The PDK used here is IHP SG13G2 with a modified .lib file: the timing, capacitance and power values were changed, while the .lef, .gds and wire RC files are unchanged. All results below are for the modified .lib, and differ from what the original PDK gives.

## src/rtl/csi2_pkt_parser_if.sv

```systemverilog
// rtl/csi2_pkt_parser_if.sv - byte stream into and payload stream out of the CSI-2 packet parser
interface csi2_pkt_parser_if;
  logic       s_valid;
  logic [7:0] s_data;
  logic       s_sot;
  logic       s_eot;
  logic       m_valid;
  logic [7:0] m_data;
  logic       m_sol;
  logic       m_eol;

  modport master (
    output s_valid, s_data, s_sot, s_eot,
    input  m_valid, m_data, m_sol, m_eol
  );

  modport slave (
    input  s_valid, s_data, s_sot, s_eot,
    output m_valid, m_data, m_sol, m_eol
  );
endinterface

```

## src/rtl/csi2_pkt_parser.sv

```systemverilog
// rtl/csi2_pkt_parser.sv - CSI-2 header decode, payload forwarding, FS/FE and line/frame counting; payload CRC check when CSI2_CRC_CHECK_EN is defined
module csi2_pkt_parser #(
  parameter logic [1:0]  VC_ID  = 2'd0,
  parameter logic [15:0] MAX_WC = 16'd8192
) (
  input  logic               clk_50m,
  input  logic               rst,
  csi2_pkt_parser_if.slave   bus,
  output logic [5:0]         dt,
  output logic [15:0]        wc,
  output logic               fs_pulse,
  output logic               fe_pulse,
  output logic [15:0]        line_cnt,
  output logic [15:0]        frame_cnt,
  output logic               err_len,
  output logic               err_crc
);

  localparam logic [2:0] IDLE     = 3'd0;
  localparam logic [2:0] HDR_WC0  = 3'd1;
  localparam logic [2:0] HDR_WC1  = 3'd2;
  localparam logic [2:0] HDR_ECC  = 3'd3;
  localparam logic [2:0] PAYLOAD  = 3'd4;
  localparam logic [2:0] CRC0     = 3'd5;
  localparam logic [2:0] CRC1     = 3'd6;
  localparam logic [2:0] WAIT_EOT = 3'd7;

  logic [2:0]  state_q;
  logic [7:0]  di_q;
  logic [15:0] wc_q;
  logic [15:0] cnt_q;
  logic        sol_q;
  logic        m_valid_q;
  logic [7:0]  m_data_q;
  logic        m_sol_q;
  logic        m_eol_q;

  assign bus.m_valid = m_valid_q;
  assign bus.m_data  = m_data_q;
  assign bus.m_sol   = m_sol_q;
  assign bus.m_eol   = m_eol_q;

  // Packet FSM: one accepted byte per cycle; pulses clear every cycle unless re-asserted.
  always_ff @(posedge clk_50m) begin
    if (rst) begin
      state_q   <= IDLE;
      di_q      <= 8'd0;
      wc_q      <= 16'd0;
      cnt_q     <= 16'd0;
      sol_q     <= 1'b0;
      m_valid_q <= 1'b0;
      m_data_q  <= 8'd0;
      m_sol_q   <= 1'b0;
      m_eol_q   <= 1'b0;
      dt        <= 6'd0;
      wc        <= 16'd0;
      fs_pulse  <= 1'b0;
      fe_pulse  <= 1'b0;
      line_cnt  <= 16'd0;
      frame_cnt <= 16'd0;
      err_len   <= 1'b0;
    end else begin
      m_valid_q <= 1'b0;
      m_sol_q   <= 1'b0;
      m_eol_q   <= 1'b0;
      fs_pulse  <= 1'b0;
      fe_pulse  <= 1'b0;
      err_len   <= 1'b0;
      if (bus.s_valid) begin
        if (bus.s_sot) begin
          // A new burst always restarts header capture; abandoning a live packet is an error.
          err_len <= (state_q != IDLE) && (state_q != WAIT_EOT);
          di_q    <= bus.s_data;
          state_q <= HDR_WC0;
        end else begin
          case (state_q)
            HDR_WC0: begin
              wc_q[7:0] <= bus.s_data;
              if (bus.s_eot) begin
                err_len <= 1'b1;
                state_q <= IDLE;
              end else begin
                state_q <= HDR_WC1;
              end
            end
            HDR_WC1: begin
              wc_q[15:8] <= bus.s_data;
              if (bus.s_eot) begin
                err_len <= 1'b1;
                state_q <= IDLE;
              end else begin
                state_q <= HDR_ECC;
              end
            end
            HDR_ECC: begin
              if (di_q[7:6] != VC_ID) begin
                state_q <= bus.s_eot ? IDLE : WAIT_EOT;
              end else if (di_q[5:0] < 6'h10) begin
                if (di_q[5:0] == 6'h00) begin
                  fs_pulse <= 1'b1;
                  line_cnt <= 16'd0;
                end
                if (di_q[5:0] == 6'h01) begin
                  fe_pulse  <= 1'b1;
                  frame_cnt <= frame_cnt + 16'd1;
                end
                state_q <= bus.s_eot ? IDLE : WAIT_EOT;
              end else begin
                dt    <= di_q[5:0];
                wc    <= wc_q;
                cnt_q <= wc_q;
                sol_q <= 1'b1;
                if (wc_q > MAX_WC) begin
                  err_len <= 1'b1;
                  state_q <= bus.s_eot ? IDLE : WAIT_EOT;
                end else if (bus.s_eot) begin
                  // Long packet ended before its payload/footer arrived.
                  err_len <= 1'b1;
                  state_q <= IDLE;
                end else begin
                  state_q <= (wc_q == 16'd0) ? CRC0 : PAYLOAD;
                end
              end
            end
            PAYLOAD: begin
              m_valid_q <= 1'b1;
              m_data_q  <= bus.s_data;
              m_sol_q   <= sol_q;
              sol_q     <= 1'b0;
              cnt_q     <= cnt_q - 16'd1;
              if (bus.s_eot) begin
                // Truncated line: the byte is still forwarded but never marked as end of line.
                err_len <= 1'b1;
                state_q <= IDLE;
              end else if (cnt_q == 16'd1) begin
                m_eol_q  <= 1'b1;
                line_cnt <= line_cnt + 16'd1;
                state_q  <= CRC0;
              end
            end
            CRC0: begin
              if (bus.s_eot) begin
                err_len <= 1'b1;
                state_q <= IDLE;
              end else begin
                state_q <= CRC1;
              end
            end
            CRC1:     state_q <= bus.s_eot ? IDLE : WAIT_EOT;
            WAIT_EOT: if (bus.s_eot) state_q <= IDLE;
            default:  state_q <= IDLE;
          endcase
        end
      end
    end
  end

`ifdef CSI2_CRC_CHECK_EN
  logic [15:0] crc_q;
  logic [7:0]  crc_lo_q;
  logic        err_crc_q;

  // CRC-16 x^16+x^12+x^5+1 in reflected form, so data bits enter LSB first.
  function automatic logic [15:0] crc16_byte(input logic [15:0] c, input logic [7:0] d);
    logic [15:0] r;
    r = c;
    for (int i = 0; i < 8; i++) begin
      if (r[0] ^ d[i]) r = (r >> 1) ^ 16'h8408;
      else             r = r >> 1;
    end
    return r;
  endfunction

  // Payload CRC: reseeded on every header, accumulated over payload, compared on the second footer byte.
  always_ff @(posedge clk_50m) begin
    if (rst) begin
      crc_q     <= 16'hFFFF;
      crc_lo_q  <= 8'd0;
      err_crc_q <= 1'b0;
    end else begin
      err_crc_q <= 1'b0;
      if (bus.s_valid && !bus.s_sot) begin
        case (state_q)
          HDR_ECC: crc_q     <= 16'hFFFF;
          PAYLOAD: crc_q     <= crc16_byte(crc_q, bus.s_data);
          CRC0:    crc_lo_q  <= bus.s_data;
          CRC1:    err_crc_q <= (crc_q != {bus.s_data, crc_lo_q});
          default: ;
        endcase
      end
    end
  end

  assign err_crc = err_crc_q;
`else
  assign err_crc = 1'b0;
`endif

endmodule

```

## src/flat_wrapper.sv

```systemverilog
// flat-port wrapper written by rule: the top's interface ports become plain ports
module csi2_pkt_parser_flat 
#(
  parameter logic [1:0]  VC_ID  = 2'd0,
  parameter logic [15:0] MAX_WC = 16'd8192
)
  (clk_50m, rst, dt, wc, fs_pulse, fe_pulse, line_cnt, frame_cnt, err_len, err_crc, bus_s_valid, bus_s_data, bus_s_sot, bus_s_eot, bus_m_valid, bus_m_data, bus_m_sol, bus_m_eol);
  csi2_pkt_parser_if bus_i ();
  input  logic clk_50m;
  input  logic rst;
  output logic [5:0] dt;
  output logic [15:0] wc;
  output logic fs_pulse;
  output logic fe_pulse;
  output logic [15:0] line_cnt;
  output logic [15:0] frame_cnt;
  output logic err_len;
  output logic err_crc;
  input wire logic [$bits(bus_i.s_valid)-1:0] bus_s_valid;
  input wire logic [$bits(bus_i.s_data)-1:0] bus_s_data;
  input wire logic [$bits(bus_i.s_sot)-1:0] bus_s_sot;
  input wire logic [$bits(bus_i.s_eot)-1:0] bus_s_eot;
  output wire logic [$bits(bus_i.m_valid)-1:0] bus_m_valid;
  output wire logic [$bits(bus_i.m_data)-1:0] bus_m_data;
  output wire logic [$bits(bus_i.m_sol)-1:0] bus_m_sol;
  output wire logic [$bits(bus_i.m_eol)-1:0] bus_m_eol;
  assign bus_i.s_valid = bus_s_valid;
  assign bus_i.s_data = bus_s_data;
  assign bus_i.s_sot = bus_s_sot;
  assign bus_i.s_eot = bus_s_eot;
  assign bus_m_valid = bus_i.m_valid;
  assign bus_m_data = bus_i.m_data;
  assign bus_m_sol = bus_i.m_sol;
  assign bus_m_eol = bus_i.m_eol;
  csi2_pkt_parser #(.VC_ID(VC_ID), .MAX_WC(MAX_WC)) u_core (.clk_50m(clk_50m), .rst(rst), .bus(bus_i), .dt(dt), .wc(wc), .fs_pulse(fs_pulse), .fe_pulse(fe_pulse), .line_cnt(line_cnt), .frame_cnt(frame_cnt), .err_len(err_len), .err_crc(err_crc));
endmodule
```

## config.mk

```make
export PLATFORM = ihp-sg13g2
export DESIGN_NAME = csi2_pkt_parser_flat
export DESIGN_NICKNAME = d
export VERILOG_FILES = /design/src/rtl/csi2_pkt_parser_if.sv /design/src/rtl/csi2_pkt_parser.sv /design/src/flat_wrapper.sv
export SDC_FILE = /design/constraint.sdc
export NUM_CORES = 1
export LEC_CHECK = 0
export ABC_AREA = 1
export BUFFER_PORTS_ARGS = -buffer_cell sg13g2_buf_2
export CAP_MARGIN = 20
export CORE_MARGIN = 25
export CORE_UTILIZATION = 52
export CTS_CLUSTER_SIZE = 8
export DETAILED_ROUTE_END_ITERATION = 12
export LIB_FILES = /design/modified/sg13g2_stdcell_typ_1p20V_25C.lib
export PLACE_DENSITY_LB_ADDON = 0.2
export SLEW_MARGIN = 10
export SYNTH_ARGS = -nofsm -noshare
export SYNTH_HDL_FRONTEND = slang
export SYNTH_SLANG_ARGS = --single-unit
```

## constraint.sdc

```tcl
create_clock -name clk_50m -period 0.96 [get_ports clk_50m]
set_input_delay 0.096 -clock clk_50m [delete_from_list [all_inputs] [get_ports clk_50m]]
set_output_delay 0.096 -clock clk_50m [all_outputs]
set_load 0.03 [all_outputs]
```

## ihp-sg13g2_excerpts/config.mk

```make
# Excerpt of ihp-sg13g2/config.mk
# The design's config.mk overrides what is set with ?=.
export DONT_USE_CELLS += \
sg13g2_lgcp_1 \
sg13g2_sighold \
sg13g2_slgcp_1 \
sg13g2_dfrbp_2
export MIN_ROUTING_LAYER    ?= Metal2
export MAX_ROUTING_LAYER    ?= Metal5
```

## ihp-sg13g2_excerpts/tech.lef

```lef
# Excerpt of ihp-sg13g2/lef/sg13g2_tech.lef
LAYER Metal1
  TYPE ROUTING ;
  DIRECTION HORIZONTAL ;
  PITCH 0.42 ;
  WIDTH 0.16 ;
END Metal1
LAYER Metal2
  TYPE ROUTING ;
  DIRECTION VERTICAL ;
  PITCH 0.48 ;
  WIDTH 0.20 ;
END Metal2
LAYER Metal3
  TYPE ROUTING ;
  DIRECTION HORIZONTAL ;
  PITCH 0.42 ;
  WIDTH 0.20 ;
END Metal3
LAYER Metal4
  TYPE ROUTING ;
  DIRECTION VERTICAL ;
  PITCH 0.48 ;
  WIDTH 0.20 ;
END Metal4
LAYER Metal5
  TYPE ROUTING ;
  DIRECTION HORIZONTAL ;
  PITCH 0.42 ;
  WIDTH 0.20 ;
END Metal5
# Excerpt of ihp-sg13g2/lef/sg13g2_stdcell.lef
SITE CoreSite
  CLASS CORE ;
  SIZE 0.48 BY 3.78 ;
END CoreSite
```

## ihp-sg13g2_excerpts/setRC.tcl

```tcl
# Excerpt of ihp-sg13g2/setRC.tcl
# kohm/um and pF/um, for estimates until the routed wires are extracted.
set_layer_rc -layer Metal2 -resistance 2.53519E-03 -capacitance 1.69121E-04
set_layer_rc -layer Metal3 -resistance 1.54329E-03 -capacitance 1.82832E-04
set_layer_rc -layer Metal4 -resistance 6.31424E-04 -capacitance 1.66454E-04
set_layer_rc -layer Metal5 -resistance 6.84051E-04 -capacitance 8.57431E-05
set_wire_rc -signal -resistance 2.07259E-03 -capacitance 1.73072E-04
set_wire_rc -clock -resistance 2.48603E-03 -capacitance 1.44812E-04
```

## ihp-sg13g2_excerpts/modified/cells.lib

```liberty
/* modified .lib: these are not the original PDK's values */
/* An excerpt, not the whole library; the values are the modified ones that the flow read. Cells:
   for some kinds of gate, the type with the most total area after synthesis of the first run. Some
   cells of the worst setup path after layout of the first run are included. Some of that path's
   arcs have their delay table, with only the index points near the path's slews and loads. The
   other tables are samples, cut to their first index points. Other cells, attributes and tables are
   omitted. */
/* /design/modified/sg13g2_stdcell_typ_1p20V_25C.lib (modified) */
library (sg13g2_stdcell_typ_1p20V_25C) {
  delay_model : table_lookup;
  capacitive_load_unit (1,pf);
  leakage_power_unit : "1pW";
  time_unit : "1ns";
  voltage_unit : "1V";
  input_threshold_pct_fall : 50;
  input_threshold_pct_rise : 50;
  nom_voltage : 1.2;
  output_threshold_pct_fall : 50;
  output_threshold_pct_rise : 50;
  slew_lower_threshold_pct_fall : 20;
  slew_lower_threshold_pct_rise : 20;
  slew_upper_threshold_pct_fall : 80;
  slew_upper_threshold_pct_rise : 80;
  power_lut_template (POWER_7x7ds1) {
    variable_1 : input_transition_time;
    variable_2 : total_output_net_capacitance;
  }
  lu_table_template (TIMING_DELAY_7x7ds1) {
    variable_1 : input_net_transition;
    variable_2 : total_output_net_capacitance;
  }
  power_lut_template (passive_POWER_7x1ds1) {
    variable_1 : input_transition_time;
  }
  cell (sg13g2_a21oi_1) {
    area : 9.072;
    cell_leakage_power : 104.174;
    pin (Y) {
      direction : "output";
      function : "!((A1*A2)+B1)";
      timing () {
        related_pin : "A1";
        timing_sense : negative_unate;
        timing_type : combinational;
        cell_rise (TIMING_DELAY_7x7ds1) {
          index_1 ("0.0186, 0.0966");
          index_2 ("0.001, 0.0234, 0.039");
          values ( \
            "0.0389355, 0.148323, 0.223051", \
            "0.0602977, 0.175264, 0.250344" \
          );
        }
      }
    }
    pin (A1) {
      direction : "input";
      capacitance : 0.00250155;
      rise_capacitance : 0.00247831;
      fall_capacitance : 0.00252479;
    }
    pin (A2) {
      direction : "input";
      capacitance : 0.00253108;
      rise_capacitance : 0.00256953;
      fall_capacitance : 0.00249262;
    }
    pin (B1) {
      direction : "input";
      capacitance : 0.00238898;
      rise_capacitance : 0.0024475;
      fall_capacitance : 0.00233047;
    }
  }
  cell (sg13g2_and2_2) {
    area : 10.8864;
    pin (X) {
      direction : "output";
      function : "(A*B)";
      timing () {
        related_pin : "A";
        timing_sense : positive_unate;
        timing_type : combinational;
        cell_rise (TIMING_DELAY_7x7ds1) {
          index_1 ("0.0186, 0.0966");
          index_2 ("0.001, 0.0468");
          values ( \
            "0.0558149, 0.108737", \
            "0.0805406, 0.134035" \
          );
        }
      }
    }
    pin (A) {
      direction : "input";
      capacitance : 0.00256403;
      rise_capacitance : 0.00256807;
      fall_capacitance : 0.00255998;
    }
    pin (B) {
      direction : "input";
      capacitance : 0.00257875;
      rise_capacitance : 0.00263752;
      fall_capacitance : 0.00251998;
    }
  }
  cell (sg13g2_and4_1) {
    area : 14.5152;
    cell_leakage_power : 82.0309;
    pin (X) {
      direction : "output";
      function : "(A*B*C*D)";
    }
    pin (A) {
      direction : "input";
      capacitance : 0.00239347;
      rise_capacitance : 0.00237996;
      fall_capacitance : 0.00240697;
    }
    pin (B) {
      direction : "input";
      capacitance : 0.00252075;
      rise_capacitance : 0.00255556;
      fall_capacitance : 0.00248592;
    }
    pin (C) {
      direction : "input";
      capacitance : 0.0025161;
      rise_capacitance : 0.00256032;
      fall_capacitance : 0.00247188;
    }
    pin (D) {
      direction : "input";
      capacitance : 0.00252414;
      rise_capacitance : 0.00257789;
      fall_capacitance : 0.00247038;
    }
  }
  cell (sg13g2_buf_1) {
    area : 7.2576;
    cell_leakage_power : 97.079;
    pin (X) {
      direction : "output";
      function : "A";
    }
    pin (A) {
      direction : "input";
      capacitance : 0.0024671;
      rise_capacitance : 0.00249908;
      fall_capacitance : 0.00243511;
    }
  }
  cell (sg13g2_buf_2) {
    area : 9.072;
    pin (X) {
      direction : "output";
      function : "A";
      timing () {
        related_pin : "A";
        timing_sense : positive_unate;
        timing_type : combinational;
        cell_fall (TIMING_DELAY_7x7ds1) {
          index_1 ("0.0186, 0.0966");
          index_2 ("0.001, 0.0468, 0.078");
          values ( \
            "0.0402915, 0.0808949, 0.104086", \
            "0.0642369, 0.105698, 0.128946" \
          );
        }
      }
    }
    pin (A) {
      direction : "input";
      capacitance : 0.00285499;
      rise_capacitance : 0.00290267;
      fall_capacitance : 0.00280732;
    }
  }
  cell (sg13g2_dfrbpq_1) {
    area : 48.9888;
    cell_leakage_power : 398.202;
    pin (Q) {
      direction : "output";
      function : "IQ";
    }
    pin (CLK) {
      direction : "input";
      capacitance : 0.00199417;
      rise_capacitance : 0.00213793;
      fall_capacitance : 0.00182645;
      internal_power () {
        rise_power (passive_POWER_7x1ds1) {
          index_1 ("0.0186, 0.0966");
          values ( \
            "0.00673855, 0.0065029" \
          );
        }
      }
    }
    pin (D) {
      direction : "input";
      capacitance : 0.00102213;
      rise_capacitance : 0.00101486;
      fall_capacitance : 0.0010294;
    }
    pin (RESET_B) {
      direction : "input";
      capacitance : 0.0036624;
      rise_capacitance : 0.00366954;
      fall_capacitance : 0.00365643;
    }
    ff (IQ,IQN) {
      clear : "RESET_B'";
      clocked_on : "CLK";
      next_state : "D";
    }
  }
  cell (sg13g2_dfrbpq_2) {
    area : 50.8032;
    pin (Q) {
      direction : "output";
      function : "IQ";
      timing () {
        related_pin : "CLK";
        timing_sense : non_unate;
        timing_type : rising_edge;
        cell_rise (TIMING_DELAY_7x7ds1) {
          index_1 ("0.0186, 0.0966");
          index_2 ("0.001, 0.0468");
          values ( \
            "0.164129, 0.23446", \
            "0.200927, 0.271249" \
          );
        }
      }
    }
    pin (CLK) {
      direction : "input";
      capacitance : 0.00200092;
      rise_capacitance : 0.00214493;
      fall_capacitance : 0.00183291;
    }
    pin (D) {
      direction : "input";
      capacitance : 0.00102476;
      rise_capacitance : 0.0010176;
      fall_capacitance : 0.00103193;
    }
    pin (RESET_B) {
      direction : "input";
      capacitance : 0.00369412;
      rise_capacitance : 0.00370158;
      fall_capacitance : 0.0036879;
    }
    ff (IQ,IQN) {
      clear : "RESET_B'";
      clocked_on : "CLK";
      next_state : "D";
    }
  }
  cell (sg13g2_inv_1) {
    area : 5.4432;
    cell_leakage_power : 39.692;
    pin (Y) {
      direction : "output";
      function : "!(A)";
      internal_power () {
        related_pin : "A";
        rise_power (POWER_7x7ds1) {
          index_1 ("0.0186, 0.0966");
          index_2 ("0.001, 0.0234");
          values ( \
            "0.00170057, 0.00218683", \
            "0.00170007, 0.00191615" \
          );
        }
      }
    }
    pin (A) {
      direction : "input";
      capacitance : 0.00252336;
      rise_capacitance : 0.0025689;
      fall_capacitance : 0.00247782;
    }
  }
  cell (sg13g2_inv_8) {
    area : 18.144;
    pin (Y) {
      direction : "output";
      function : "!(A)";
      timing () {
        related_pin : "A";
        timing_sense : negative_unate;
        timing_type : combinational;
        cell_fall (TIMING_DELAY_7x7ds1) {
          index_1 ("0.0186, 0.0966");
          index_2 ("0.001, 0.1872");
          values ( \
            "0.0130684, 0.0592978", \
            "0.0254895, 0.0966665" \
          );
        }
      }
    }
    pin (A) {
      direction : "input";
      capacitance : 0.0197566;
      rise_capacitance : 0.0201098;
      fall_capacitance : 0.0194034;
    }
  }
  cell (sg13g2_nand2_2) {
    area : 10.8864;
    cell_leakage_power : 89.9332;
    pin (Y) {
      direction : "output";
      function : "!(A*B)";
      timing () {
        related_pin : "A";
        timing_sense : negative_unate;
        timing_type : combinational;
        cell_fall (TIMING_DELAY_7x7ds1) {
          index_1 ("0.0186, 0.0966");
          index_2 ("0.001, 0.0468");
          values ( \
            "0.0297021, 0.137481", \
            "0.0520707, 0.181777" \
          );
        }
      }
    }
    pin (A) {
      direction : "input";
      capacitance : 0.00402597;
      rise_capacitance : 0.00409264;
      fall_capacitance : 0.0039593;
    }
    pin (B) {
      direction : "input";
      capacitance : 0.00411345;
      rise_capacitance : 0.00428566;
      fall_capacitance : 0.00394124;
    }
  }
  cell (sg13g2_nor2_1) {
    area : 7.2576;
    cell_leakage_power : 70.485;
    pin (Y) {
      direction : "output";
      function : "!(A+B)";
      internal_power () {
        related_pin : "B";
        rise_power (POWER_7x7ds1) {
          index_1 ("0.0186, 0.0966, 0.174");
          index_2 ("0.001, 0.0234");
          values ( \
            "0.00218997, 0.00259958", \
            "0.00210819, 0.00235125", \
            "0.00225926, 0.00232957" \
          );
        }
      }
    }
    pin (A) {
      direction : "input";
      capacitance : 0.00331434;
      rise_capacitance : 0.00328328;
      fall_capacitance : 0.00334541;
    }
    pin (B) {
      direction : "input";
      capacitance : 0.00318178;
      rise_capacitance : 0.00326212;
      fall_capacitance : 0.00310142;
    }
  }
  cell (sg13g2_nor3_2) {
    area : 16.3296;
    pin (Y) {
      direction : "output";
      function : "!(A+B+C)";
      timing () {
        related_pin : "C";
        timing_sense : negative_unate;
        timing_type : combinational;
        cell_rise (TIMING_DELAY_7x7ds1) {
          index_1 ("0.0186, 0.0966");
          index_2 ("0.001, 0.0468");
          values ( \
            "0.0291677, 0.159721", \
            "0.0438023, 0.178189" \
          );
        }
      }
    }
    pin (A) {
      direction : "input";
      capacitance : 0.00627806;
      rise_capacitance : 0.00620636;
      fall_capacitance : 0.00634976;
    }
    pin (B) {
      direction : "input";
      capacitance : 0.00626946;
      rise_capacitance : 0.00626766;
      fall_capacitance : 0.00627125;
    }
    pin (C) {
      direction : "input";
      capacitance : 0.00607332;
      rise_capacitance : 0.00626003;
      fall_capacitance : 0.00588659;
    }
  }
  cell (sg13g2_o21ai_1) {
    area : 9.072;
    cell_leakage_power : 78.5168;
    pin (Y) {
      direction : "output";
      function : "!((A1+A2)*B1)";
      timing () {
        related_pin : "A1";
        timing_sense : negative_unate;
        timing_type : combinational;
        cell_rise (TIMING_DELAY_7x7ds1) {
          index_1 ("0.0186, 0.0966, 0.174");
          index_2 ("0.001, 0.0234, 0.039");
          values ( \
            "0.0648363, 0.216918, 0.321054", \
            "0.0924879, 0.248351, 0.352762", \
            "0.110467, 0.275252, 0.380045" \
          );
        }
      }
    }
    pin (A1) {
      direction : "input";
      capacitance : 0.00252866;
      rise_capacitance : 0.00259813;
      fall_capacitance : 0.00245919;
    }
    pin (A2) {
      direction : "input";
      capacitance : 0.00250545;
      rise_capacitance : 0.00264566;
      fall_capacitance : 0.00236525;
    }
    pin (B1) {
      direction : "input";
      capacitance : 0.00240722;
      rise_capacitance : 0.00247472;
      fall_capacitance : 0.00233973;
    }
  }
  cell (sg13g2_tiehi) {
    area : 7.2576;
    cell_leakage_power : 33.0977;
    pin (L_HI) {
      direction : "output";
      function : "1";
    }
  }
  cell (sg13g2_xnor2_1) {
    area : 14.5152;
    cell_leakage_power : 114.913;
    pin (Y) {
      direction : "output";
      function : "!(A^B)";
      timing () {
        related_pin : "A";
        timing_sense : non_unate;
        timing_type : combinational;
        cell_rise (TIMING_DELAY_7x7ds1) {
          index_1 ("0.0186, 0.0966");
          index_2 ("0.001, 0.0234, 0.039");
          values ( \
            "0.0359014, 0.123034, 0.182389", \
            "0.0540789, 0.144265, 0.20386" \
          );
        }
      }
    }
    pin (A) {
      direction : "input";
      capacitance : 0.00427256;
      rise_capacitance : 0.00429778;
      fall_capacitance : 0.00424734;
    }
    pin (B) {
      direction : "input";
      capacitance : 0.00386712;
      rise_capacitance : 0.0038833;
      fall_capacitance : 0.00385093;
    }
  }
}
```

(results with the modified .lib)
Word level (Yosys, flattened, before mapping)
Index checks and enable logic that the tools add are counted. Widths: inputs -> output; s select.

Register bits after elaboration: 112. Latch bits: 0. Memory bits (writable): 0. Bits in read-only memories: 0. Output and inout port bits: 69. Logic and storage cells: 103. Memories: 0.

Add/sub/neg operators: 3. Multiply operators: 0. Div/mod/pow operators: 0. Order comparisons: 2. Equal/unequal tests: 18. Shift-type cells: 0. Mux-type cells: 36. Bitwise gates (word level): 6. Reductions and logical operators: 21.

Operator list (number): $mux 16 (7); $pmux 16 s2 (2); $add 16x1->16 const B (2); $mux 3 (10); $pmux 3 s7 (1); $eq 16x1->1 const B (1); $gt 16x14->1 const B (1); $logic_not 16->1 (1); $sub 16x1->16 const B (1); $eq 3x3->1 const B (4); $mux 1 (12); $reduce_and 3->1 (4); $reduce_and 5->1 (2); $reduce_and 8->1 (1); $reduce_or 4->1 (2); $eq 3x2->1 const B (2); $eq 6x1->1 const B (1); $logic_not 6->1 (1); $lt 6x5->1 const B (1); $ne 2x1->1 const B (3); $ne 2x2->1 const B (3); $ne 3x3->1 const B (2); $not 1->1 (6); $reduce_and 6->1 (1); 12 further kinds (15).

Longest topological paths before layout
Gate-level depths: netlist of the first run.

Depth in word-level cells: 8. Mapped depth: 14. Mapped depth without buffers: 13.

Worst setup path after synthesis of the first run
OpenSTA, ideal clock, no wires.

Path kind: register to register. From: register u_core.frame_cnt[2]. To: register u_core.frame_cnt[15]. Library setup time: 0.114 ns. Arrival time: 0.963 ns. Setup slack: -0.117 ns. Stages on the path, launching flop included: 12. Path buffers: 0. Cells stage by stage: dfrbpq_1 -> inv_2 -> nor3_1 -> nand2_2 -> nor3_1 -> nand3_1 -> nor4_1 -> nand2_2 -> nor3_2 -> nand2_2 -> xnor2_1 -> nor2_1.

Word-level cells in the longest chain between the ends: 1.

Ends and longest elaborated chain: start, declared (line csi2_pkt_parser.sv:14) `output logic [15:0] frame_cnt,`; start signal, assigned (line csi2_pkt_parser.sv:105) `frame_cnt <= frame_cnt + 16'd1;`; $add 16x1->16 (line csi2_pkt_parser.sv:105).

No other way between the ends. A chain may end at the register's enable or synchronous reset.

Worst setup path in the final report of the first run
From: register u_core.state_q[1]. To: register u_core.frame_cnt[10].

Word-level cells in the longest chain between the ends: 2.

Ends and longest elaborated chain: start, declared (line csi2_pkt_parser.sv:28) `logic [2:0] state_q;`; start signal, assigned (line csi2_pkt_parser.sv:97) `state_q <= bus.s_eot ? IDLE : WAIT_EOT;`; start signal, assigned (line csi2_pkt_parser.sv:107) `state_q <= bus.s_eot ? IDLE : WAIT_EOT;`; start signal, assigned (line csi2_pkt_parser.sv:115) `state_q <= bus.s_eot ? IDLE : WAIT_EOT;`; $eq 3x2->1 (line csi2_pkt_parser.sv:76) `case (state_q)`; $reduce_and 6->1 (no line).

No other way between the ends.

The excerpt's cells in the synthesized netlist of the first run
Cells by type: dfrbpq_1 (number 112, area 5486.7 um^2); nor2_1 (number 192, area 1393.5 um^2); inv_1 (number 83, area 451.8 um^2); a21oi_1 (number 38, area 344.7 um^2); buf_1 (number 21, area 152.4 um^2); xnor2_1 (number 9, area 130.6 um^2); nand2_2 (number 11, area 119.8 um^2); nor3_2 (number 7, area 114.3 um^2); buf_2 (number 5, area 45.4 um^2); o21ai_1 (number 4, area 36.3 um^2); and4_1 (number 2, area 29.0 um^2); and2_2 (number 2, area 21.8 um^2); inv_8 (number 1, area 18.1 um^2); tiehi (number 1, area 7.3 um^2); types not in the excerpt (19) (number 192, area 1848.6 um^2); all cells (number 680, area 10200.3 um^2).

Cell delays on the worst setup path of the routed design of the first run
Loads are pin plus wire capacitance. Wire resistance can move a delay away from a plain table lookup.

Path kind: register to register. Launch clock arrival: 0.1867 ns.

Arcs: dfrbpq_2 (arc CLK -> Q, edges rise -> rise, wire delay to the input 0.0000 ns, input slew 0.0175 ns, fanout 3, output load 0.0321 pF, arc delay 0.2112 ns, output arrival 0.3979 ns); inv_8 (arc A -> Y, edges rise -> fall, wire delay to the input 0.0004 ns, input slew 0.0744 ns, fanout 2, output load 0.0123 pF, arc delay 0.0258 ns, output arrival 0.4241 ns); nor2_2 (arc A -> Y, edges fall -> rise, wire delay to the input 0.0002 ns, input slew 0.0165 ns, fanout 2, output load 0.0098 pF, arc delay 0.0408 ns, output arrival 0.4650 ns); nand2_2 (arc A -> Y, edges rise -> fall, wire delay to the input 0.0001 ns, input slew 0.0349 ns, fanout 2, output load 0.0107 pF, arc delay 0.0581 ns, output arrival 0.5233 ns); nor2_2 (arc B -> Y, edges fall -> rise, wire delay to the input 0.0001 ns, input slew 0.0480 ns, fanout 2, output load 0.0097 pF, arc delay 0.0423 ns, output arrival 0.5656 ns); nand3_1 (arc A -> Y, edges rise -> fall, wire delay to the input 0.0001 ns, input slew 0.0380 ns, fanout 1, output load 0.0059 pF, arc delay 0.0862 ns, output arrival 0.6519 ns); buf_2 (arc A -> X, edges fall -> fall, wire delay to the input 0.0001 ns, input slew 0.0812 ns, fanout 2, output load 0.0178 pF, arc delay 0.0746 ns, output arrival 0.7265 ns); nor2_2 (arc B -> Y, edges fall -> rise, wire delay to the input 0.0002 ns, input slew 0.0268 ns, fanout 1, output load 0.0053 pF, arc delay 0.0293 ns, output arrival 0.7560 ns); nand2_2 (arc A -> Y, edges rise -> fall, wire delay to the input 0.0000 ns, input slew 0.0277 ns, fanout 2, output load 0.0122 pF, arc delay 0.0591 ns, output arrival 0.8152 ns); nor3_2 (arc C -> Y, edges fall -> rise, wire delay to the input 0.0002 ns, input slew 0.0511 ns, fanout 2, output load 0.0081 pF, arc delay 0.0556 ns, output arrival 0.8710 ns); and2_2 (arc A -> X, edges rise -> rise, wire delay to the input 0.0001 ns, input slew 0.0557 ns, fanout 2, output load 0.0082 pF, arc delay 0.0758 ns, output arrival 0.9469 ns); and2_2 (arc A -> X, edges rise -> rise, wire delay to the input 0.0001 ns, input slew 0.0244 ns, fanout 3, output load 0.0109 pF, arc delay 0.0691 ns, output arrival 1.0161 ns); nor2b_2 (arc B_N -> Y, edges rise -> rise, wire delay to the input 0.0001 ns, input slew 0.0276 ns, fanout 2, output load 0.0130 pF, arc delay 0.0745 ns, output arrival 1.0907 ns); nor2_2 (arc B -> Y, edges rise -> fall, wire delay to the input 0.0001 ns, input slew 0.0485 ns, fanout 1, output load 0.0084 pF, arc delay 0.0245 ns, output arrival 1.1152 ns); nor3_2 (arc C -> Y, edges fall -> rise, wire delay to the input 0.0001 ns, input slew 0.0229 ns, fanout 1, output load 0.0018 pF, arc delay 0.0323 ns, output arrival 1.1476 ns).

Arrival time: 1.1476 ns. Data required time: 1.0336 ns. Setup slack: -0.1140 ns.

(results with the modified .lib)
==> impl_metrics.yaml, run 1 <==
sta:
  fin_hold_ws_ns: 0.0251
  drv_fanout: 1
  relSlewSlack_pct: 92.9
  fin_crit_sh_pct: 112
  setup_violations: 37
  rsz0062_at_grt: "yes"
  skew_ns: 0.00522
  final_max_slew_viol_count: 0
  hold_viol_final: 0
  finalWorstSetupSlack_ns: -0.114
  tightest_slew_ns: 0.179
  fin_crit_ns: 1.07
  max_freq_mhz: 931
global_routing:
  grt_pass1_vias: 5516
  globalRouteOverflowTotal: 0
  grt_util_metal3_pct: 12.3
  antenna_found_initial: 0
  grt.busiest_layer: "Metal2"
  track_usage_pct: 8.32
  globalRoutemetal4Util_pct: 0.0246
  use_metal2_pct: 22.1
  grt_pass1_wl_um: 35300
  grt_max_degree: 17
worst_hold_path:
  whs_path_depth: 2
  hold_start: "bus_s_eot"
  min_path_type: "input port to flip-flop"
routing:
  via_count: 5498
  ant_nets: 0
  drtIter0Drc: 312
  firstDrtPassIters: 4
  remaining_drc_errors: 0
  viasPerCell: 5.19
  drt-total-wl_um: 22900
  wl_per_cell_um: 21.6
synthesis:
  synth_seq_cells: 112
  synth_cells: 680
  synth_area_um2: 10200
  synth_flop_cell: "dfrbpq_1"
  ys_seq_area_share_pct: 53.8
  synth.avg_cell_area_um2: 15.0
  synth_warnings: 1
  synth_cell_type_count: 33
critical_path:
  critPathSlowestCell: "dfrbpq_2"
  r2r_start: "u_core.state_q[1]$_SDFFE_PP0P_"
  required_ns: 1.03
  criticalPathCategory: "flip-flop to flip-flop"
  critPathMaxFanout: 3
  ff2ff_path_depth: 14
  arrival_ns: 1.15
  regToRegEndpoint: "u_core.frame_cnt[10]$_SDFFE_PP0P_"
  critPathLaunchType: "flip-flop"
  path_cells: "inv_8, nor2_2, nand2_2, nor2_2, nand3_1, buf_2, nor2_2, nand2_2, nor3_2, and2_2, and2_2, nor2b_2, nor2_2, nor3_2"
  cp_common_cell: "nor2_2"
  crit_end: "u_core.frame_cnt[10]$_SDFFE_PP0P_"
  setup.worst_path.end_class: "flip-flop"
  startpoint: "u_core.state_q[1]$_SDFFE_PP0P_"
  rrSetupSlack_ns: -0.11
  critPathMaxStageDelay_ns: 0.21
floorplanning:
  initial_core_util_pct: 53.9
  num_rows: 36
  taps: 0
  die_area_um2: 36100
  core_um2: 18900
  die_w_um: 190
  top_level_ports: 82
  die_height_um: 190
layout:
  nets: 1059
  drive_gt1_share_pct: 25.7
  antenna_cells: 0
  final_cell_mix: "nor2_1 (171), buf_1 (155), tiehi (112), buf_2 (107), dfrbpq_1 (95)"
  area_growth_pct: 41.6
  mostFrequentLayoutCell: "nor2_1"
power:
  ir_worst_vdd_v: 0.0232
  power.density_nw_per_um2: 521
  power.leakage_uw: 0.258
job:
  maxCapViolCount: 0
clocking:
  cts_sinks: 112
  cts_buffer_depth: 2
  cts.clk_slew.worst_paths_ns: 0.02
  numCtsBuffers: 17
  cts_tree: "done"
  clock_latency_ns: 0.19
  cts_root_buffer: "buf_8"
  ctsHtreeMaxLevel: 4
outcome:
  violations: "fanout limit, setup timing"
  status: "finished, violations left"
place:
  port_buffers: 80
  dp_hpwl_um: 17300
  place_ws_ns: -0.102
  gp_congestion: 0.503
logic make-up (layout without fill, tap and decap cells):
family / after synthesis / in the layout / share of synthesized area [%]
compound gates: 61 / 61 / 6.01
other cells: 2 / 113 / 0.142
simple gates: 382 / 382 / 31.8
flops: 112 / 112 / 53.8
buf+inv: 113 / 381 / 6.79
xor+xnor: 10 / 10 / 1.42
Yosys cell counts (all sizes together), types with 2 or more instances:
library cell | number | area [µm²]
a21o | 8 | 102
a21oi | 38 | 345
a221oi | 3 | 43.5
a22oi | 8 | 86.8
and2 | 5 | 49.0
and3 | 2 | 25.4
and4 | 2 | 29.0
buf | 26 | 198
dfrbpq | 112 | 5490
inv | 87 | 495
nand2 | 24 | 214
nand2b | 2 | 18.1
nand3 | 4 | 36.3
nor2 | 197 | 1450
nor2b | 23 | 212
nor3 | 102 | 976
nor4 | 20 | 229
o21ai | 4 | 36.3
xnor2 | 9 | 131
worst min path at each step:
stage | end | slack [ns]
6_report | u_core.bus.m_eol$_SDFF_PP0_ | 0.03
3_5_place_dp | u_core.bus.m_eol$_SDFF_PP0_ | 0.22
4_1_cts | u_core.bus.m_eol$_SDFF_PP0_ | 0.005
5_1_grt | u_core.bus.m_eol$_SDFF_PP0_ | 0.007
2_1_floorplan | u_core.bus.m_eol$_SDFF_PP0_ | 0.14
3_3_place_gp | u_core.bus.m_eol$_SDFF_PP0_ | 0.22
worst max-delay path: cells and delay by family (launching register included):
kind | cells | cell delay [ns]
buffers and inverters | 2 | 0.10
AND/OR/NAND/NOR | 12 | 0.65
flip-flops | 1 | 0.21
per-layer routing:
layer	share of wire (%)	routed length, µm
Metal2	57	13000
Metal3	40	9160
Metal4	3.2	723
Metal5	0	0
where the power goes:
group          internal [µW]  switching (µW)  total, µW
logic                   87.7             227        315
clock network           2040            1250       3290
registers               3900            16.2       3920
total                   6030            1490       7520
through the flow:
stage	TNS [ns]	std cells	cell area (µm²)	utilization, %	power, µW
after floorplan	-0.290	791	11100	-	4100
after global placement	-1.10	1001	12800	67.7	4210
after detailed placement	-1.68	1001	12800	67.7	4220
after CTS	-0.752	1042	14000	73.7	7580
after global routing	-5.24	1059	14400	76.2	7800
final	-1.98	1059	14400	76.2	7520
cell type report:
class | count | area (µm²)
Clock buffer | 32 | 858
Sequential cell | 112 | 5520
Timing Repair Buffer | 262 | 2290
Tie cell | 113 | 820
Inverter | 87 | 532
Multi-Input combinational cell | 453 | 4430
Fill cell | 843 | 4500
timing repair:
action / 4_1_cts / 5_1_grt
hold buffers: 0 / 0
endpoints found under the hold margin: 0 / 0
setup endpoints to repair: 46 / 71
pin swaps: 12 / 28
gates resized for setup: 46 / 77
setup buffers: 9 / 21
sequential cells by signal, indices dropped and copies added, names as in the netlist, 6 cells and up:
signal / count
u_core.wc_q: 16
u_core.line_cnt: 16
u_core.cnt_q: 16
u_core.di_q: 8
u_core.dt: 6
u_core.frame_cnt: 16
u_core.wc: 16
u_core.bus.m_data: 8
Note: power is estimated with default switching activity, not from simulation.
==> run 2: changes to the inputs <==
Settings changed: CELL_PAD_IN_SITES_DETAIL_PLACEMENT from default to 0, CELL_PAD_IN_SITES_GLOBAL_PLACEMENT from default to 1, CORE_UTILIZATION 52 to 45, SLEW_MARGIN 10 to 25.
Clock period 0.96 ns to 1 ns, I/O delays scaled along.
(results with the modified .lib)
==> impl_metrics.yaml, run 2 (synthesized netlist as in run 1, its figures left out) <==
place:
  port_buffers: 80
  place_ws_ns: -0.0539
  gp_congestion: 0.522
  dp_hpwl_um: 16900
sta:
  finalWorstSetupSlack_ns: -0.0681
  rsz0062_at_grt: "yes"
  setup_tns_ns: -0.526
  final_max_slew_viol_count: 0
  max_freq_mhz: 936
  tightest_slew_ns: 0.140
  setup_violations: 15
  skew_ns: 0.00443
  hold_viol_final: 0
  drv_fanout: 1
  fin_crit_sh_pct: 107
  relSlewSlack_pct: 94.4
  fin_crit_ns: 1.07
layout:
  multiInputGateArea_um2: 4370
  regArea_um2: 5520
  antenna_cells: 0
  drive_gt1_share_pct: 24.1
  final_cell_mix: "nor2_1 (172), buf_1 (162), tiehi (112), buf_2 (106), dfrbpq_1 (94)"
  nFillCells: 1138
  nets: 1062
  utilization_pct: 65.2
  mostFrequentLayoutCell: "nor2_1"
  area_growth_pct: 41.1
critical_path:
  crit_end: "u_core.line_cnt[14]$_SDFFE_PP0P_"
  arrival_ns: 1.15
  r2r_start: "u_core.line_cnt[2]$_SDFFE_PP0P_"
  ff2ff_path_depth: 11
  rrSetupSlack_ns: -0.07
  required_ns: 1.08
  crit_cells: 11
  startpoint: "u_core.line_cnt[2]$_SDFFE_PP0P_"
  critPathMaxFanout: 3
  setup.worst_path.end_class: "flip-flop"
  critPathLaunchType: "flip-flop"
  regToRegEndpoint: "u_core.line_cnt[14]$_SDFFE_PP0P_"
  critical_path.top_delay_family: "simple AND/OR/NAND/NOR gates"
  critPathSlowestCell: "dfrbpq_2"
  crit_buf_inv: 1
  criticalPathCategory: "flip-flop to flip-flop"
  path_cells: "nand2_2, nor3_2, nand3_1, nor4_2, nand2_2, buf_2, nor3_2, nor2_1, nor3_1, a21oi_1, nor2_1"
  critPathMaxStageDelay_ns: 0.18
global_routing:
  globalRoutemetal4Util_pct: 0.0893
  grt_util_metal3_pct: 11.5
  grt_pass1_vias: 5569
  grt_max_degree: 17
  use_metal2_pct: 19.1
  track_usage_pct: 7.46
  grt_pass1_wl_um: 34600
  grt.busiest_layer: "Metal2"
  globalRouteOverflowTotal: 0
  antenna_found_initial: 0
routing:
  firstDrtPassIters: 4
  wl_per_cell_um: 21.4
  via_count: 5497
  drt-total-wl_um: 22800
  remaining_drc_errors: 0
  ant_nets: 0
  viasPerCell: 5.18
  drtIter0Drc: 307
clocking:
  cts_buffer_depth: 2
  ctsHtreeMaxLevel: 4
  cts_hold_buf: 0
  numCtsBuffers: 17
  cts_root_buffer: "buf_8"
  cts_tree: "done"
  clock_latency_ns: 0.20
  cts_sinks: 112
  cts.clk_slew.worst_paths_ns: 0.02
floorplanning:
  initial_core_util_pct: 46.2
  die_height_um: 201
  die_w_um: 201
  die_area_um2: 40200
  core_um2: 22100
  num_rows: 39
  top_level_ports: 82
  taps: 0
power:
  power.density_nw_per_um2: 501
  ir_worst_vdd_v: 0.00897
  power.leakage_uw: 0.364
outcome:
  violations: "fanout limit, setup timing"
  status: "finished, violations left"
job:
  maxCapViolCount: 0
worst_hold_path:
  min_path_type: "input port to flip-flop"
  hold_start: "bus_s_eot"
  whs_path_depth: 2
==> run 2: power breakdown <==
group / internal [µW] / switching (µW)
clock: 1960 / 1200
combinational: 87.0 / 208
sequential: 3740 / 18.0
total: 5790 / 1430
==> run 2: per-layer routing <==
metal	share of wire (%)	wire (µm)	vias to the layer above
Metal1	-	-	2937
Metal2	55	12600	2430
Metal3	42	9460	130
Metal4	3.1	715	0
Metal5	0	0	-
==> run 2: layout make-up <==
cell class                 count  share of cell area, %
multi-input combinational    453                   30.4
inverter                      87                   3.60
timing repair buffer         265                   16.0
sequential                   112                   38.3
clock buffer                  32                   5.96
tie                          113                   5.70
==> run 2: worst min-delay path by stage <==
stage and to:
2_1_floorplan u_core.bus.m_eol$_SDFF_PP0_, 3_3_place_gp u_core.bus.m_eol$_SDFF_PP0_, 3_5_place_dp u_core.bus.m_eol$_SDFF_PP0_, 4_1_cts u_core.bus.m_eol$_SDFF_PP0_, 5_1_grt u_core.bus.m_eol$_SDFF_PP0_, 6_report u_core.bus.m_eol$_SDFF_PP0_
==> run 2: stage by stage <==
| stage | instances | instance area, µm² | power, µW | hold WS, ns |
|---|---|---|---|---|
| 2_1_floorplan | 791 | 11100 | 3940 | 0.147 |
| 3_3_place_gp | 979 | 12600 | 4040 | 0.233 |
| 3_5_place_dp | 979 | 12600 | 4050 | 0.232 |
| 4_1_cts | 1049 | 13900 | 7270 | 0.00475 |
| 5_1_grt | 1062 | 14400 | 7510 | 0.00418 |
| 6_report | 1062 | 14400 | 7220 | 0.0266 |
==> run 2: what timing repair did <==
action	in CTS	in global routing
setup buffers	39	22
gates resized for setup	29	87
endpoints found under the setup margin	27	68
pin swaps	12	36
==> run 3: changes to the inputs <==
--- a/config.mk
+++ b/config.mk
@@ -18,2 +18,3 @@
 export PLACE_DENSITY_LB_ADDON = 0.2
+export SETUP_SLACK_MARGIN = 0.02
 export SLEW_MARGIN = 25
==> constraint.sdc (replaced) <==
create_clock -name clk_50m -period 1 [get_ports clk_50m]
set_input_delay 0.15 -clock clk_50m [delete_from_list [all_inputs] [get_ports clk_50m]]
set_output_delay 0.15 -clock clk_50m [all_outputs]
set_load 0.03 [all_outputs]
(results with the modified .lib)
==> impl_metrics.yaml, run 3 (synthesized netlist as in run 1, its figures left out) <==
outcome:
  status: "finished, violations left"
  violations: "fanout limit, setup timing"
place:
  gp_congestion: 0.519
  port_buffers: 80
  placed_area_um2: 12700
  place_ws_ns: -0.0567
  dp_hpwl_um: 16900
sta:
  skew_ns: 0.0246
  finalWorstSetupSlack_ns: -0.0714
  rsz0062_at_grt: "yes"
  relSlewSlack_pct: 93.6
  fin_crit_sh_pct: 107
  setup_violations: 15
  drv_fanout: 1
  fin_crit_ns: 1.07
  tightest_slew_ns: 0.160
  final_max_slew_viol_count: 0
  hold_viol_final: 0
  max_freq_mhz: 933
worst_hold_path:
  whs_path_depth: 2
  hold_path_end: "u_core.cnt_q[13]$_SDFFE_PP0P_"
  hold_start: "rst"
  min_path_type: "input port to flip-flop"
routing:
  route.metal4.wl_um: 441
  remaining_drc_errors: 0
  firstDrtPassIters: 4
  drtIter0Drc: 211
  ant_nets: 0
  via_count: 5281
  drt-total-wl_um: 21900
  metal3_length_um: 9180
  wirelength_metal2_um: 12300
  viasPerCell: 5.04
  wl_per_cell_um: 20.9
layout:
  area_growth_pct: 39.1
  nFillCells: 1178
  final_area_um2: 14200
  nets: 1047
  mostFrequentLayoutCell: "nor2_1"
  drive_gt1_share_pct: 23.3
  final_cell_mix: "nor2_1 (176), buf_1 (147), tiehi (112), buf_2 (102), dfrbpq_1 (97)"
  antenna_cells: 0
floorplanning:
  core_um2: 22100
  die_area_um2: 40200
  top_level_ports: 82
  initial_core_util_pct: 46.2
  taps: 0
  num_rows: 39
  die_w_um: 201
  die_height_um: 201
clocking:
  cts_hold_buf: 0
  numCtsBuffers: 17
  ctsHtreeMaxLevel: 4
  cts_sinks: 112
  clock_latency_ns: 0.21
  cts_tree: "done"
  cts_buffer_depth: 2
  cts.clk_slew.worst_paths_ns: 0.02
  cts_root_buffer: "buf_8"
critical_path:
  critPathLaunchType: "flip-flop"
  required_ns: 1.07
  setup.worst_path.end_class: "flip-flop"
  regToRegEndpoint: "u_core.cnt_q[10]$_SDFFE_PP0P_"
  r2r_start: "u_core.cnt_q[1]$_SDFFE_PP0P_"
  arrival_ns: 1.14
  criticalPathCategory: "flip-flop to flip-flop"
  rrSetupSlack_ns: -0.07
  ff2ff_path_depth: 12
  critPathMaxFanout: 2
global_routing:
  antenna_found_initial: 0
  grt_pass1_wl_um: 33700
  grt_pass1_vias: 5405
  globalRouteOverflowTotal: 0
  grt_max_degree: 17
  track_usage_pct: 7.37
power:
  total_power_uw: 7240
  power.density_nw_per_um2: 510
  power.leakage_uw: 0.366
  ir_worst_vdd_v: 0.0301
job:
  maxCapViolCount: 0
## run 3: changes by cell type in the layout (fill, tap and decap cells not counted), moves of 4 or more
cell    before  now
buf_1      162  147
buf_2      106  102
buf_8        9    5
nor3_1      73   80
nor2_1     172  176
buf_4        3   12
nor2_2      25   21
inv_2        6   10
nor3_2      29   22
## run 3: worst max-delay path by stage
stage	slack (ns)	end	depth (start not counted)	startpoint
6_report	-0.07	u_core.cnt_q[10]$_SDFFE_PP0P_	12	u_core.cnt_q[1]$_SDFFE_PP0P_
5_1_grt	-0.15	u_core.cnt_q[10]$_SDFFE_PP0P_	12	u_core.cnt_q[1]$_SDFFE_PP0P_
3_5_place_dp	-0.06	u_core.frame_cnt[15]$_SDFFE_PP0P_	12	u_core.frame_cnt[3]$_SDFFE_PP0P_
3_3_place_gp	-0.05	u_core.line_cnt[13]$_SDFFE_PP0P_	10	u_core.cnt_q[4]$_SDFFE_PP0P_
2_1_floorplan	-0.04	u_core.frame_cnt[10]$_SDFFE_PP0P_	14	u_core.state_q[1]$_SDFFE_PP0P_
4_1_cts	-0.06	u_core.cnt_q[15]$_SDFFE_PP0P_	14	u_core.cnt_q[1]$_SDFFE_PP0P_
## run 3: where the power goes
part,total (µW),switching (µW),internal [µW]
combinational,294,208,85.8
clock,3180,1220,1960
sequential,3760,17.4,3740
## run 3: through the flow
stage	utilization (%)	setup TNS (ns)	cells	hold slack, ns
CTS	62.3	-0.497	1032	0.0800
global placement	57.5	-0.360	986	0.251
floorplan	-	-0.0712	791	0.197
global route	64.3	-2.03	1047	0.0153
detailed placement	57.5	-0.449	986	0.256
finish	64.3	-0.318	1047	0.0730
## run 3: repair_timing
action | CTS | global route
gates cloned | 0 | 0
setup endpoints to repair | 32 | 77
setup buffers | 14 | 23
pin swaps | 9 | 27
gates resized for setup | 22 | 68
## run 3: layout make-up
cell class	instances	area, µm²	area share, %
sequential	112	5510	38.9
multi-input combinational	453	4330	30.5
timing repair buffer	250	2150	15.2
clock buffer	32	858	6.05
tie	113	820	5.78
inverter	87	515	3.63
## run 3: metal layers
| metal | up-vias | track usage, % | share of wire, % |
|---|---|---|---|
| Metal2 | 2300 | 18.9 | 56 |
| Metal4 | 0 | 0 | 2.0 |
| Metal3 | 79 | 11.4 | 42 |
| Metal5 | - | 0 | 0 |
| Metal1 | 2902 | - | - |
## run 3: critical path: stages (launching register included)
cell and delay, ns:
dfrbpq_2 0.17, buf_2 0.05, nor2_2 0.03, nand2_2 0.07
nor3_2 0.08, nand2_2 0.07, nor3_2 0.06, buf_2 0.06
nand2b_1 0.09, nor2_2 0.06, xnor2_1 0.06, nand2_2 0.04
a221oi_1 0.10
